--- src/rtl/pc_sequencer_if.sv ---
// Command/status bundle between the instruction decoder and the PC sequencer.
interface pc_sequencer_if #(
  parameter int SIZE_LOG    = 8,
  parameter int STACK_DEPTH = 4
);
  localparam int LW = $clog2(STACK_DEPTH + 1);

  logic                halt;
  logic                ret;
  logic                call;
  logic                write;
  logic                skip;
  logic                clear_err;
  logic [SIZE_LOG-1:0] address_in;
  logic [SIZE_LOG-1:0] address_out;
  logic [LW-1:0]       stack_level;
  logic                stack_empty;
  logic                stack_full;
  logic                overflow;
  logic                underflow;

  // Decoder side: drives strobes, observes PC and stack status
  modport master (
    output halt, ret, call, write, skip, clear_err, address_in,
    input  address_out, stack_level, stack_empty, stack_full, overflow, underflow
  );

  // Sequencer side
  modport slave (
    input  halt, ret, call, write, skip, clear_err, address_in,
    output address_out, stack_level, stack_empty, stack_full, overflow, underflow
  );
endinterface

--- src/rtl/pc_sequencer.sv ---
// Program-address sequencer: increment, jump, skip, call/ret with a hardware
// return stack, halt hold and sticky stack-error flags. State updates on the
// falling clock edge.
module pc_sequencer #(
  parameter int SIZE_LOG    = 8,
  parameter int STACK_DEPTH = 4,
  parameter int RESET_ADDR  = 0
) (
  input  logic                clk,
  input  logic                rst,
  pc_sequencer_if.slave       bus
);
  localparam int LW = $clog2(STACK_DEPTH + 1);
  localparam int IW = (STACK_DEPTH > 1) ? $clog2(STACK_DEPTH) : 1;

  typedef enum logic [2:0] {
    ACT_HOLD,
    ACT_RET,
    ACT_CALL,
    ACT_WRITE,
    ACT_SKIP,
    ACT_INC
  } act_t;

  logic [SIZE_LOG-1:0] r_pc;
  logic [LW-1:0]       r_level;
  logic                r_ovf;
  logic                r_unf;
  logic [SIZE_LOG-1:0] r_stack [STACK_DEPTH];

  act_t                w_act;
  logic                w_empty;
  logic                w_full;
  logic [SIZE_LOG-1:0] w_pc_inc;
  logic [SIZE_LOG-1:0] w_pc_next;
  logic [LW-1:0]       w_level_next;
  logic                w_push;
  logic                w_ovf_set;
  logic                w_unf_set;
  logic                w_ovf_next;
  logic                w_unf_next;
  logic [IW-1:0]       w_wr_idx;
  logic [IW-1:0]       w_top_idx;

  assign w_empty   = (r_level == '0);
  assign w_full    = (r_level == LW'(STACK_DEPTH));
  assign w_pc_inc  = r_pc + SIZE_LOG'(1);
  // Index is only used when in range: push requires !full, pop requires !empty
  assign w_wr_idx  = IW'(r_level);
  assign w_top_idx = IW'(r_level - LW'(1));

  // Fixed-priority selection of the single action for this edge
  always_comb begin
    w_act = ACT_INC;
    if (bus.halt)       w_act = ACT_HOLD;
    else if (bus.ret)   w_act = ACT_RET;
    else if (bus.call)  w_act = ACT_CALL;
    else if (bus.write) w_act = ACT_WRITE;
    else if (bus.skip)  w_act = ACT_SKIP;
  end

  // Next PC, stack level, push strobe and error events for the selected action
  always_comb begin
    w_pc_next    = r_pc;
    w_level_next = r_level;
    w_push       = 1'b0;
    w_ovf_set    = 1'b0;
    w_unf_set    = 1'b0;
    unique case (w_act)
      ACT_HOLD: ;
      ACT_RET: begin
        if (w_empty) begin
          w_pc_next = w_pc_inc;
          w_unf_set = 1'b1;
        end else begin
          w_pc_next    = r_stack[w_top_idx];
          w_level_next = r_level - LW'(1);
        end
      end
      ACT_CALL: begin
        if (w_full) begin
          w_pc_next = w_pc_inc;
          w_ovf_set = 1'b1;
        end else begin
          w_pc_next    = bus.address_in;
          w_level_next = r_level + LW'(1);
          w_push       = 1'b1;
        end
      end
      ACT_WRITE: w_pc_next = bus.address_in;
      ACT_SKIP:  w_pc_next = r_pc + SIZE_LOG'(2);
      default:   w_pc_next = w_pc_inc;
    endcase
  end

  // Sticky flags: clear_err acts even under halt, a new error on the same edge wins
  assign w_ovf_next = (r_ovf & ~bus.clear_err) | w_ovf_set;
  assign w_unf_next = (r_unf & ~bus.clear_err) | w_unf_set;

  // PC, level and flag registers with asynchronous reset
  always_ff @(negedge clk or posedge rst) begin
    if (rst) begin
      r_pc    <= SIZE_LOG'(RESET_ADDR);
      r_level <= '0;
      r_ovf   <= 1'b0;
      r_unf   <= 1'b0;
    end else begin
      r_pc    <= w_pc_next;
      r_level <= w_level_next;
      r_ovf   <= w_ovf_next;
      r_unf   <= w_unf_next;
    end
  end

  // Return-stack storage; contents are don't-care after reset so no reset here
  always_ff @(negedge clk) begin
    if (!rst && w_push) r_stack[w_wr_idx] <= w_pc_inc;
  end

  assign bus.address_out = r_pc;
  assign bus.stack_level = r_level;
  assign bus.stack_empty = w_empty;
  assign bus.stack_full  = w_full;
  assign bus.overflow    = r_ovf;
  assign bus.underflow   = r_unf;
endmodule

--- src/flat_wrapper.sv ---
// flat-port wrapper written by rule: the top's interface ports become plain ports
module pc_sequencer_flat 
#(
  parameter int SIZE_LOG    = 8,
  parameter int STACK_DEPTH = 4,
  parameter int RESET_ADDR  = 0
)
  (clk, rst, bus_halt, bus_ret, bus_call, bus_write, bus_skip, bus_clear_err, bus_address_in, bus_address_out, bus_stack_level, bus_stack_empty, bus_stack_full, bus_overflow, bus_underflow);
  pc_sequencer_if #(.SIZE_LOG(SIZE_LOG), .STACK_DEPTH(STACK_DEPTH)) bus_i ();
  input  logic clk;
  input  logic rst;
  input wire logic [$bits(bus_i.halt)-1:0] bus_halt;
  input wire logic [$bits(bus_i.ret)-1:0] bus_ret;
  input wire logic [$bits(bus_i.call)-1:0] bus_call;
  input wire logic [$bits(bus_i.write)-1:0] bus_write;
  input wire logic [$bits(bus_i.skip)-1:0] bus_skip;
  input wire logic [$bits(bus_i.clear_err)-1:0] bus_clear_err;
  input wire logic [$bits(bus_i.address_in)-1:0] bus_address_in;
  output wire logic [$bits(bus_i.address_out)-1:0] bus_address_out;
  output wire logic [$bits(bus_i.stack_level)-1:0] bus_stack_level;
  output wire logic [$bits(bus_i.stack_empty)-1:0] bus_stack_empty;
  output wire logic [$bits(bus_i.stack_full)-1:0] bus_stack_full;
  output wire logic [$bits(bus_i.overflow)-1:0] bus_overflow;
  output wire logic [$bits(bus_i.underflow)-1:0] bus_underflow;
  assign bus_i.halt = bus_halt;
  assign bus_i.ret = bus_ret;
  assign bus_i.call = bus_call;
  assign bus_i.write = bus_write;
  assign bus_i.skip = bus_skip;
  assign bus_i.clear_err = bus_clear_err;
  assign bus_i.address_in = bus_address_in;
  assign bus_address_out = bus_i.address_out;
  assign bus_stack_level = bus_i.stack_level;
  assign bus_stack_empty = bus_i.stack_empty;
  assign bus_stack_full = bus_i.stack_full;
  assign bus_overflow = bus_i.overflow;
  assign bus_underflow = bus_i.underflow;
  pc_sequencer #(.SIZE_LOG(SIZE_LOG), .STACK_DEPTH(STACK_DEPTH), .RESET_ADDR(RESET_ADDR)) u_core (.clk(clk), .rst(rst), .bus(bus_i));
endmodule
--- config.mk ---
export PLATFORM = asap7
export DESIGN_NAME = pc_sequencer_flat
export DESIGN_NICKNAME = d
export VERILOG_FILES = /design/src/rtl/pc_sequencer_if.sv /design/src/rtl/pc_sequencer.sv /design/src/flat_wrapper.sv
export SDC_FILE = /design/constraint.sdc
export NUM_CORES = 1
export LEC_CHECK = 0
export BUFFER_PORTS_ARGS = -buffer_cell BUFx2_ASAP7_75t_R
export CAP_MARGIN = 20
export CORE_MARGIN = 1.5
export CORE_UTILIZATION = 54
export CORNER = WC
export DETAILED_ROUTE_END_ITERATION = 8
export PLACE_DENSITY = 0.79
export SLEW_MARGIN = 10
export SYNTH_ARGS = -nofsm -noshare
export SYNTH_HDL_FRONTEND = slang
export SYNTH_SLANG_ARGS = --single-unit
--- constraint.sdc ---
# times in ps, capacitances in fF
create_clock -name clk -period 390 [get_ports clk]
set_input_delay 117 -clock clk [delete_from_list [all_inputs] [get_ports clk]]
set_output_delay 117 -clock clk [all_outputs]
set_load 5 [all_outputs]
* Word-level counts from Yosys, hierarchy flattened *
Memories as Yosys holds them, arrays and structs flattened.
Cells that the tools add are included.

operators by class
  multiplexer cells = 19
  add/subtract/negate cells = 4
  equal/unequal tests = 7
  bitwise logic cells = 5
  reductions and logical operators = 6

operator list
  operator                                                             number
  8-bit one-hot mux with 5 select lines                                1
  3-bit 2-to-1 mux                                                     6
  8-bit 2-to-1 mux                                                     2
  1-bit 2-to-1 mux                                                     9
  8-bit by 1-bit adder with 8-bit output (second input constant)       1
  8-bit by 2-bit adder with 8-bit output (second input constant)       1
  3-bit by 2-bit == test with 1-bit output (second input constant)     2
  3-bit == test (second input constant)                                2
  3-bit logical NOT                                                    2
  3-bit one-hot mux with 2 select lines                                1
  2-bit inequality test (second input constant)                        2
  3-bit by 1-bit adder with 3-bit output (second input constant)       1
  3-bit by 1-bit == test with 1-bit output (second input constant)     1
  3-bit AND reduction                                                  1
  3-bit by 1-bit subtractor with 3-bit output (second input constant)  1
  1-bit AND                                                            2
  1-bit bitwise OR                                                     2
  2-bit nonzero test                                                   1
  1-bit logical AND                                                    1
  1-bit logical NOT                                                    1
  1-bit NOT                                                            1

storage, ports and cells
  bits in writable memories = 32
  register bits after elaboration = 13
  output and inout bits = 15
  word-level logic and storage cells = 46
  memories = 1

memories
  name            words  width  rd ports  clocked after memory_dff  write ports  line                text
  u_core.r_stack  4      8      1         0                         1            pc_sequencer.sv:29  logic [SIZE_LOG-1:0] r_stack [STACK_DEPTH];

* Logic depth before layout (Yosys ltp) *
Gate-level depths: netlist of the first run.

  word-level depth = 10
  mapped depth = 7
  mapped depth without buffers = 6

==> results of run 1 <==
[routing by layer]
layer  share of wire, %  wire (um)  up-vias
M7                    0          0        -
M5                  3.9         37        0
M1                    -          -     1257
M6                    0          0        0
M3                   52        493      226
M4                   10         98       40
M2                   34        326     1764
[worst max path at each step]
stage,end,slack [ps],cells past startpoint
final,bus_stack_empty,-255,4
after global routing,bus_stack_empty,-268,4
after CTS,bus_stack_empty,-250,4
after global placement,u_core.bus.address_out[5]$_DFFE_NP0N_,-204,6
after floorplan,u_core.r_stack[2][6]$_DFFE_NP_,-191,6
after detailed placement,u_core.bus.address_out[5]$_DFFE_NP0N_,-210,6
[layout by cell type, fill, tap and decap left out, drive strengths merged]
cell type	count
AO221	3
AO31	1
DFFLQN	32
OR2	12
OAI21	14
AOI22	1
NOR3	1
AO222	4
AND3	6
OA211	11
XNOR2	8
DFFASRHQN	13
AOI21	1
OR4	5
TIEHI	13
AO21	22
BUF	118
NOR2	8
AND2	10
OR3	13
INV	44
OA21	32
XOR2	1
OA31	4
NAND2	46
AND4	3
NAND3	1
OA22	2
[layout make-up]
type / count / share of cell area, %
Tap cell: 62 / 3.31
Sequential cell: 45 / 26.1
Timing Repair Buffer: 111 / 21.4
Multi-Input combinational cell: 209 / 41.5
Inverter: 30 / 3.76
Clock buffer: 7 / 1.63
Tie cell: 13 / 1.04
Clock inverter: 14 / 1.23
[worst max-delay path: stages, from the launching register on]
cell         delay (ps)
DFFASRHQNx1         108
BUFx3                46
NAND3x2              26
INVx3                16
BUFx6f               30
[registers in the layout, indices dropped and copies added (netlist names)]
| signal | cells |
|---|---|
| u_core.r_stack | 32 |
| u_core.bus.underflow | 1 |
| u_core.bus.stack_level | 3 |
| u_core.bus.overflow | 1 |
| u_core.bus.address_out | 8 |
[through the flow]
| step | setup TNS (ps) | util (%) | hold slack, ps |
|---|---|---|---|
| 2_1_floorplan | -8693 | - | 107 |
| 3_3_place_gp | -9975 | 66.7 | 112 |
| 3_5_place_dp | -10140 | 66.7 | 112 |
| 4_1_cts | -6724 | 75.0 | 111 |
| 5_1_grt | -7138 | 76.1 | 114 |
| 6_report | -7012 | 76.1 | 112 |
[cell families after synthesis]
group / Yosys count / share of synthesized area [%]
simple gates: 104 / 24.2
compound gates: 95 / 27.3
other cells: 1 / 0.109
buf+inv: 54 / 8.98
xor+xnor: 9 / 3.76
flops: 45 / 35.7
[power by group]
group	switching, W	internal (W)	leakage, nW
clock	0.0000464	0.0000399	22.4
sequential	0.0000388	0.000185	136
combinational	0.000205	0.000249	533
total	0.000290	0.000474	691
[timing repair]
action | CTS | global route
gates cloned | 2 | 1
setup buffers | 13 | 16
pin swaps | 33 | 24
endpoints found under the hold margin | 0 | 0
setup endpoints to repair | 60 | 59
gates resized for setup | 103 | 20
==> results by stage, run 1 <==
STA:
- After layout, the worst setup slack is -255 ps.
- For the pin with the worst max-slew slack, the measured transition is 122 ps.
- The final max-slew violation count was 0.
- The number of hold-slack violations in the final timing report is 0.
- Setup repair after global routing could not meet its margin everywhere.
- Setup violations remaining at the end of the flow were counted as about 60.
- The clock arrives with 31.2 ps of skew.
- The worst pin sits at a relative slew slack of 61.8%.

Layout:
- The multi-input combinational cells in the finished layout cover a total of roughly 23 um2.
- After the last flow step, the layout net total stands at 444.
- Counting the fill cells in the layout gives just over 300.
- The number of antenna diodes in the final layout is 0.
- The layout-stage area growth over the synthesis result is 36.8%.
- The final cell count without fillers is approximately 490.
- The share of layout cells above drive strength 1 is 52.4%.
- The area taken by flip-flops and latches is 14.3 um2.
- Summing all non-filler instances in the final layout gives an area of 54.7 um2.

Synthesis:
- The synthesized netlist contains 37 unique library cells.
- The share of synthesized area in the top cell type comes to a little under a quarter.
- Of all cell types, the one taking the most synthesized area is DFFLQNx1.
- The share of synthesized area occupied by flip-flops and latches is 35.7%.
- In this run the cell area of the synthesized design comes to 39.9 um2.
- For this run, the leading register cell type out of synthesis is DFFLQNx1.
- The count of synthesis-stage warnings from yosys is 1.
- A synthesized cell averages 0.130 um2.
- The number of synthesized register bits is 45.
- By instance count, the leading cell after synthesis is NAND2x1.
- Counting instances in the post-synthesis netlist gives the leading cell types as NAND2x1 (46), DFFLQNx1 (32), OA21x2 (32).
- After synthesis, the cell types taking the most area are DFFLQNx1 (23%), DFFASRHQNx1 (12%), NAND2x1 (10%).
- The instance count of the mapped netlist is 308.
- The fraction of registers with async set or reset after synthesis is ~29%.

Setup path:
- The critical path endpoint category is an output pin.
- The source of the critical timing path is u_core.bus.stack_level[1]$_DFFE_NP0P_.
- The origin of the critical flop-to-flop path is u_core.bus.address_out[1]$_DFFE_NP0N_.
- The biggest fanout along the worst timing path is 2.
- Data arrives at the worst endpoint at 528 ps.
- For the worst flop-to-flop path, the logic depth is 6.
- The data required time at the worst endpoint is roughly 270 ps.
- The type of the worst setup path is register to output pin.
- The capture instance of the worst register-to-register path is u_core.r_stack[2][7]$_DFFE_NP_.
- The worst register-to-register path has a setup slack of -89 ps.
- STA classifies the critical path startpoint as a register.

Global routing:
- In the global route stage, M4 resource usage came out at 1.88%.
- The global-route congestion overflow total is 0.
- The wire length of the first global-routing pass is between 1000 and 1500 um.
- For this run, global-route usage on M2 was measured as 18.2%.
- The aggregate global-route resource usage is 8.45%.
- After global routing, the most crowded layer is M3.
- The maximum number of pins on one net before global-route repair is 35.
- The via count of the first global-routing pass was 3048.
- In the global route stage, M3 resource usage came out at 18.4%.

Min path:
- For hold timing, the worst endpoint is u_core.r_stack[1][4]$_DFFE_NP_.
- The startpoint of the lowest-slack hold path is u_core.r_stack[1][4]$_DFFE_NP_.
- The cell count of the worst hold path is 2.
- The worst hold path belongs to the class register to register.

Die:
- The row count is 31.
- The die is 11.6 um wide.
- The core region is between 70 and 80 um2.
- The die covers 135 um2.
- Measured along the y axis, the die boundary spans 11.6 um.
- The starting density of the core is 55.6%.
- The I/O pin count is 31.

Run status:
- The flow ran to the end, but the final reports show violations.
- The checks that failed: setup timing.

Power and ir drop:
- Power spread over the standard cell area amounts to 14000 nW/um2.
- VDD sags by at most just over 4 mV.
- The total power is about 0.00076 W.
- Summed over all cells, the static leakage comes to 691 nW.

Clock network:
- The total of hold buffers inserted after clock tree synthesis is 0.
- CTS saw 45 sinks.
- The depth of the CTS H-tree is 2.
- The clock insertion delay at the later pin of the skew report is 109 ps.
- The cell sitting at the root of the clock tree is a BUFx2.
- The worst-case clock buffer depth is 2.
- The clock input transition at the sequential cells of the worst setup and hold paths is 57 ps.
- TritonCTS built the clock tree.
- The number of buffers created by CTS is 5.

Placed design:
- Once placement finished, the instance area stood at 47.9 um2.
- The estimated wirelength of the detail-placed design is 604 um.
- Routability-driven placement finished with a final weighted congestion of 0.586.
- Prior to clock tree synthesis, the placed netlist has a worst setup slack of -210 ps.
- The quantity of I/O buffers inserted on ports is 30.
- Counting tap cells, the placed design contains a total of approximately 450 instances.

Route:
- The number of vias per cell is 6.69.
- The final layout contains routed wiring with a total length of 956 um.
- The first TritonRoute pass finished after 2 iterations.
- The average routed wire per standard cell is between 1.5 and 2 um.
- The routed via count is roughly 3300.
- For this run, design rule violations remaining after detail routing come to 0.
- The number of DRC markers in iteration 0 is 93.
- The count of antenna-violating nets left after detailed routing is 0.

Flow run:
- Max-cap violations in this run came to 0.
Power figures use the tool's default switching activity.
==> run 2: changes to the inputs <==
Settings changed: CTS_BUF_LIST from default to BUFx16f_ASAP7_75t_R.
==> run 2 against run 1 <==
Net effect: non-clock buffer count rose by 4; die area did not move; largest power group unchanged; critical path type unchanged; sequential power rose by 4%; setup slack improved by 33 ps; the run still ends with setup timing unresolved; highest routed layer unchanged.
==> results by stage, run 2 (same netlist as run 1, synthesis figures left out) <==
Setup path:
- The total buffers and inverters traversed by the critical path is 3.
- The slowest stage cell on the critical path is DFFASRHQNx1.
- The data required time at the worst endpoint is ~270 ps.
- The signal on the critical path passes through BUFx3 -> NAND3x2 -> INVx3 -> BUFx6f.
- The critical path startpoint category is a register.
- STA classifies the critical path endpoint as an output pin.
- The critical path is of the register to output pin type.
- Along the worst path, the maximum fanout reaches 2.
- The critical path's top delay family is flip-flops.
- The maximum cell stage delay along the critical path is 104 ps.
- The arrival time at the worst endpoint is 496 ps.

Power and ir drop:
- VDD sags by at most roughly 4.6 mV.
- The net switching component of the power is around 0.00031 W.
- For this design the ratio of total power to cell area is approximately 15000 nW/um2.
- In this run the static leakage power is 754 nW.
- The register share of total power is between 20% and 30%.
- The share of power burned in combinational logic is 55.6%.
- The total power is 0.000845 W.
- The clock network fraction of design power is 17.0%.
- The switching part of the total power is 37.0%.
- The internal power contribution is around 0.00053 W.

Layout:
- The filler cell count is 253.
- The flip-flop count of the largest register after layout is 32.
- The post-route netlist has between 50% and 60% of its cells at a drive strength greater than 1.
- The net total in the final layout is 448.
- The fraction of the core area covered by cells at the end of the flow is around 80%.
- Leaving out fill and tap cells, the most frequent cell in the layout is BUFx2.
- The area growth from synthesis to layout is 43.9%.
- The register with the most flip-flops in the final layout is u_core.r_stack.
- The number of antenna diodes in the final layout is 0.
- The top cell types in the final layout, fill and taps aside, are BUFx2 (64), OA21x2 (32), DFFLQNx1 (32).
- The finished cells cover roughly 57 um2.

Clock network:
- Clock-pin slew was measured on the worst setup and hold paths at about 19 ps.
- The CTS tree is built.
- The sink count of the clock tree is 45.
- The root cell of the clock tree is BUFx16f.
- The clock passes through at most 2 buffers.
- The total of hold buffers inserted after clock tree synthesis is 0.
- The depth of the CTS H-tree is 2.
- The number of clock buffers added by TritonCTS is 5.
- At the later pin of the worst-skew pair, clock insertion delay measures 80 ps.

STA:
- The count of final setup violators is 60.
- The worst-margin pin slew is 159 ps.
- Setup repair after global routing could not meet its margin everywhere.
- The final max-slew violation count is 0.
- The worst clock skew on the final layout is ~20 ps.
- The number of hold-slack violations in the final timing report is 0.
- The final total negative setup slack is -7800 ps.
- After layout, the worst setup slack is -223 ps.
- The worst pin sits at a relative slew slack of 50.3%.

Route:
- The number of DRC markers in iteration 0 is 78.
- The detail route stage leaves a number of antenna-violating nets equal to 0.
- The routed layout has approximately 3400 vias.
- The post-route DRC violation count is 0.
- The number of vias per cell is 6.80.
- The first TritonRoute pass finished after 4 iterations.
- The total routed wirelength is 1050 um.
- Dividing the detail-routed wire length by the instance count gives 2.11 um.

Run status:
- The run finished, with violations left.
- The checks that failed: setup timing.

Die:
- For this configuration, the core starts out at a cell density of a little under three fifths.
- The row count is 31.
- In this run the standard cell core region covers 71.9 um2.
- From left edge to right edge, the die measures about 12 um.
- The y dimension of the die is between 10 and 15 um.
- The area of the die is between 100 and 150 um2.
- The I/O pin count is 31.

Placed design:
- The post-detailed-placement cell area is between 40 and 50 um2.
- The last weighted congestion value of the routability-driven placer is 0.586.
- Detailed placement ended at an HPWL of 604 um.
- The pre-CTS setup slack is -210 ps.
- The quantity of I/O buffers inserted on ports is 30.

Flow run:
- The count of max-cap constraint violations is 0.

Global routing:
- The aggregate global-route resource usage is between 9 and 10%.
- The via count of the first global-routing pass is 3101.
- The wire length of the first global-routing pass is approximately 1600 um.
- The global-route congestion overflow total is 0.
- The maximum number of pins on one net before global-route repair is 35.

Min path:
- The worst hold path belongs to the class register to register.
[run 2: tightest hold or removal path, stage by stage, from the launching register on]
cell,delay [ps]
DFFLQNx1,92
NOR2x1,20
AO21x1,22
[run 2: final timing paths]
kind / from / to / slack, ps / cells past startpoint
worst max-delay path: u_core.bus.stack_level[1]$_DFFE_NP0P_ / bus_stack_empty / -223 / 4
worst min-delay path: u_core.r_stack[1][5]$_DFFE_NP_ / u_core.r_stack[1][5]$_DFFE_NP_ / 116 / 2
worst max register to register: u_core.bus.stack_level[0]$_DFFE_NP0P_ / u_core.bus.address_out[6]$_DFFE_NP0N_ / -100 / 7
worst min register to register: u_core.r_stack[1][5]$_DFFE_NP_ / u_core.r_stack[1][5]$_DFFE_NP_ / 116 / 2
max in group asynchronous: rst / u_core.bus.address_out[5]$_DFFE_NP0N_ / 88 / 3
min in group asynchronous: rst / u_core.bus.stack_level[2]$_DFFE_NP0P_ / 271 / 3
[run 2: repair_timing]
| item | CTS | global route |
|---|---|---|
| setup buffers | 13 | 12 |
| resized for setup | 101 | 29 |
| endpoints found under the setup margin | 60 | 60 |
| hold endpoints to repair | 0 | 0 |
| gates cloned | 4 | 0 |
| pin swaps | 25 | 15 |
[run 2: cell type report]
type / count / area [um2] / area share, %
clock buffers: 6 / 1.92 / 3.35
clock inverters: 15 / 0.714 / 1.24
inverters: 30 / 2.03 / 3.53
multi-input cells: 209 / 24.0 / 41.7
flip-flops and latches: 45 / 14.3 / 24.8
well taps: 62 / 1.81 / 3.15
tie cells: 13 / 0.569 / 0.989
repair buffers: 115 / 12.2 / 21.3
[run 2: routing by layer]
| metal | wire, um | track usage, % |
|---|---|---|
| M2 | 344 | 20.1 |
| M5 | 33 | 2.18 |
| M7 | 0 | 0 |
| M6 | 0 | 0 |
| M4 | 110 | 2.23 |
| M3 | 557 | 19.0 |
[run 2: power groups by stage]
stage / logic, W / registers, W / clock network [W]
floorplan: 0.000326 / 0.000221 / 0.00000620
global placement: 0.000383 / 0.000226 / 0.00000620
detailed placement: 0.000387 / 0.000227 / 0.00000620
CTS: 0.000438 / 0.000226 / 0.000143
global route: 0.000485 / 0.000235 / 0.000149
finish: 0.000470 / 0.000232 / 0.000144
[run 2: per-stage QoR]
step | cells | hold slack [ps]
2_1_floorplan | 320 | 107
3_3_place_gp | 449 | 112
3_5_place_dp | 449 | 112
4_1_cts | 486 | 113
5_1_grt | 495 | 119
6_report | 495 | 116
==> run 3: changes to the inputs <==
Settings changed: REMOVE_ABC_BUFFERS from default to 1.
==> run 3 against run 2 <==
Net effect: via count grew 3.0%; combinational power shrank 7.2%; largest cell class unchanged; the run still ends with setup timing unresolved; clock skew shrank 0.84 ps; count of clock-buffer cells in the layout shrank 1; critical path type unchanged; non-clock buffer count grew 9; global-route usage shrank 0.24 points; die area is the same; critical path depth is the same; flip-flop and latch count is the same; sequential share of layout area grew 0.76 points; cell count grew 1.8%; register-to-register slack lost 6 ps.
==> results by stage, run 3 (same netlist as run 1, synthesis figures left out) <==
Placed design:
- Summed over all nets, the half-perimeter wirelength after detailed placement is 645 um.
- At the end of routability-driven placement, the weighted congestion stood at 0.586.
- The quantity of I/O buffers inserted on ports is 30.
- The total placed cells including tap cells is 451.

Clock network:
- In this run, CTS created clock tree buffers numbering 5.
- The clock input transition at the sequential cells of the worst setup and hold paths is 15 ps.
- The worst-case clock buffer depth is 2.
- The clock insertion delay at the later pin of the skew report is a little under 80 ps.
- The root cell of the clock tree is BUFx16f.
- The CTS tree is built.
- The sink count of the clock tree is 45.
- CTS built an H-tree with a depth of 2.

Layout:
- The flip-flop count of the largest register after layout is 32.
- The finished layout holds 504 standard cells, fillers aside.
- The count of inserted antenna diode cells is 0.
- Leaving out fill and tap cells, the most frequent cells in the layout are BUFx2 (75), NAND2x1 (38), INVx1 (34).
- The layout-stage area growth over the synthesis result is 39.6%.
- The most common cell after layout, fill and taps aside is BUFx2.
- In the final layout, the share of cells above drive strength 1 is 54.1%.
- The filler cell count is between 200 and 300.
- Ranked by flip-flop count, first place goes to u_core.r_stack.
- In the final design database the tool counted 457 nets.
- The fraction of the core area covered by cells at the end of the flow is 77.6%.

Setup path:
- Setup slack on the worst reg-to-reg path comes out at -105 ps.
- The worst setup path is of the register to output pin kind.
- Data on the critical path arrives at its endpoint at 489 ps.
- The critical path endpoint category is an output pin.
- Of all nets on the critical path, the largest fanout is 3.
- STA classifies the critical path startpoint as a register.
- For the worst setup path, the data required time is around 270 ps.

Die:
- The die covers ~130 um2.
- Measured along the x axis, the die boundary spans 11.6 um.
- After floorplanning, the core was sized to cover 71.9 um2.
- The floorplan has 31 rows.
- The I/O pin count is 31.
- The y dimension of the die is roughly 12 um.
- Once the floorplan was initialized, standard cells occupied between 50% and 60% of the core.

Run status:
- The checks that failed: setup timing.
- The flow ran to the end, but the final reports show violations.

STA:
- The worst-margin pin slew is 132 ps.
- The relative max-transition margin is 58.8%.
- The final hold slack is roughly 110 ps.
- The final total negative setup slack is -7913 ps.
- The number of hold-slack violations in the final timing report is 0.
- Setup violations remaining at the end of the flow were counted as 60.
- For the final database, setup skew stands at 18.8 ps.
- Setup repair after global routing could not meet its margin everywhere.
- The final worst-path setup slack is -216 ps.
- The final max-slew violation count is 0.

Route:
- The post-route DRC violation count is 0.
- The routed design uses between 100 and 150 um of M4 wire.
- The count of antenna-violating nets left after detailed routing is 0.
- The routed layout has 3470 vias.
- The pre-antenna-repair detailed-routing pass consisted of 4 iterations.
- In this run, the number of DRC markers left after iteration 0 of detailed routing was 56.
- The average routed wire per standard cell is 2.09 um.
- The post-route M2 wirelength is 338 um.
- The total routed wirelength is 1050 um.
- The number of vias per cell is 6.88.
- The M3 routed wirelength is 533 um.
- The uppermost metal layer occupied by signal nets is M5.

Min path:
- The path class of the tightest hold or removal check is register to register.

Power and ir drop:
- The worst ir drop on vdd is 4.34 mV.
- The total power divided by cell area is 14100 nW/um2.
- The analysis attributes to cell leakage a power of around 700 nW.
- Total power for the finished layout comes to 0.000787 W.

Global routing:
- Global routing finished with a remaining overflow of 0.
- The aggregate global-route resource usage is under 10%.
- The maximum number of pins on one net before global-route repair is 19.
- The first global-routing pass estimated roughly 1500 um of wire.
- The via count of the first global-routing pass came to 3116.

Flow run:
- The count of max-cap constraint violations is 0.
## run 3: cell count changes in the layout (fill, tap and decap cells not counted), moves of 3 or more
cell,previous run,this run
BUFx2,64,75
INVx6,3,0
NOR2x1,3,6
NAND2x2,15,8
INVx1,27,34
NOR2x2,5,2
BUFx3,13,20
NAND2x1,31,38
INVx2,4,7
BUFx6f,28,23
BUFx12f,8,5
INVx5,5,1
## run 3: final timing paths
kind | depth (start not counted) | from | endpoint
worst max-delay path | 4 | u_core.bus.stack_level[1]$_DFFE_NP0P_ | bus_stack_empty
worst min-delay path | 2 | u_core.r_stack[1][3]$_DFFE_NP_ | u_core.r_stack[1][3]$_DFFE_NP_
worst max register to register | 10 | u_core.bus.stack_level[1]$_DFFE_NP0P_ | u_core.bus.address_out[0]$_DFFE_NP0P_
worst min register to register | 2 | u_core.r_stack[1][3]$_DFFE_NP_ | u_core.r_stack[1][3]$_DFFE_NP_
max in group asynchronous | 4 | rst | u_core.bus.address_out[6]$_DFFE_NP0N_
min in group asynchronous | 4 | rst | u_core.bus.address_out[1]$_DFFE_NP0N_
## run 3: cell type report
type,count,area (um2),area share (%)
Tie cell,13,0.569,1.02
Sequential cell,45,14.3,25.6
Timing Repair Buffer,124,12.0,21.5
Clock inverter,16,0.729,1.31
Multi-Input combinational cell,209,23.2,41.5
Clock buffer,5,1.60,2.88
Inverter,30,1.63,2.93
Tap cell,62,1.81,3.24
## run 3: per-layer routing
| metal | track usage (%) | vias to the layer above |
|---|---|---|
| M5 | 2.82 | 0 |
| M4 | 2.59 | 45 |
| M1 | - | 1285 |
| M7 | 0 | - |
| M6 | 0 | 0 |
| M3 | 18.6 | 291 |
| M2 | 18.6 | 1849 |
## run 3: where the power goes
| part | internal [W] | switching [W] |
|---|---|---|
| registers | 0.000187 | 0.0000376 |
| logic | 0.000233 | 0.000203 |
| clock network | 0.0000754 | 0.0000511 |
## run 3: worst max-delay path, stage by stage (launching register included)
cell	delay, ps
DFFASRHQNx1	100
BUFx3	45
NAND3x2	20
INVx2	20
BUFx6f	32
## run 3: metrics by stage
step	worst slack, ps	cell area [um2]
2_1_floorplan	-364	38.3
3_3_place_gp	-212	47.3
3_5_place_dp	-223	47.3
4_1_cts	-213	53.3
5_1_grt	-226	55.8
6_report	-216	55.8
## run 3: timing repair
| item | 4_1_cts | 5_1_grt |
|---|---|---|
| setup endpoints to repair | 60 | 60 |
| resized for setup | 88 | 35 |
| cloned | 1 | 2 |
| hold buffers | 0 | 0 |
| setup buffers | 18 | 16 |
| pin swaps | 46 | 24 |
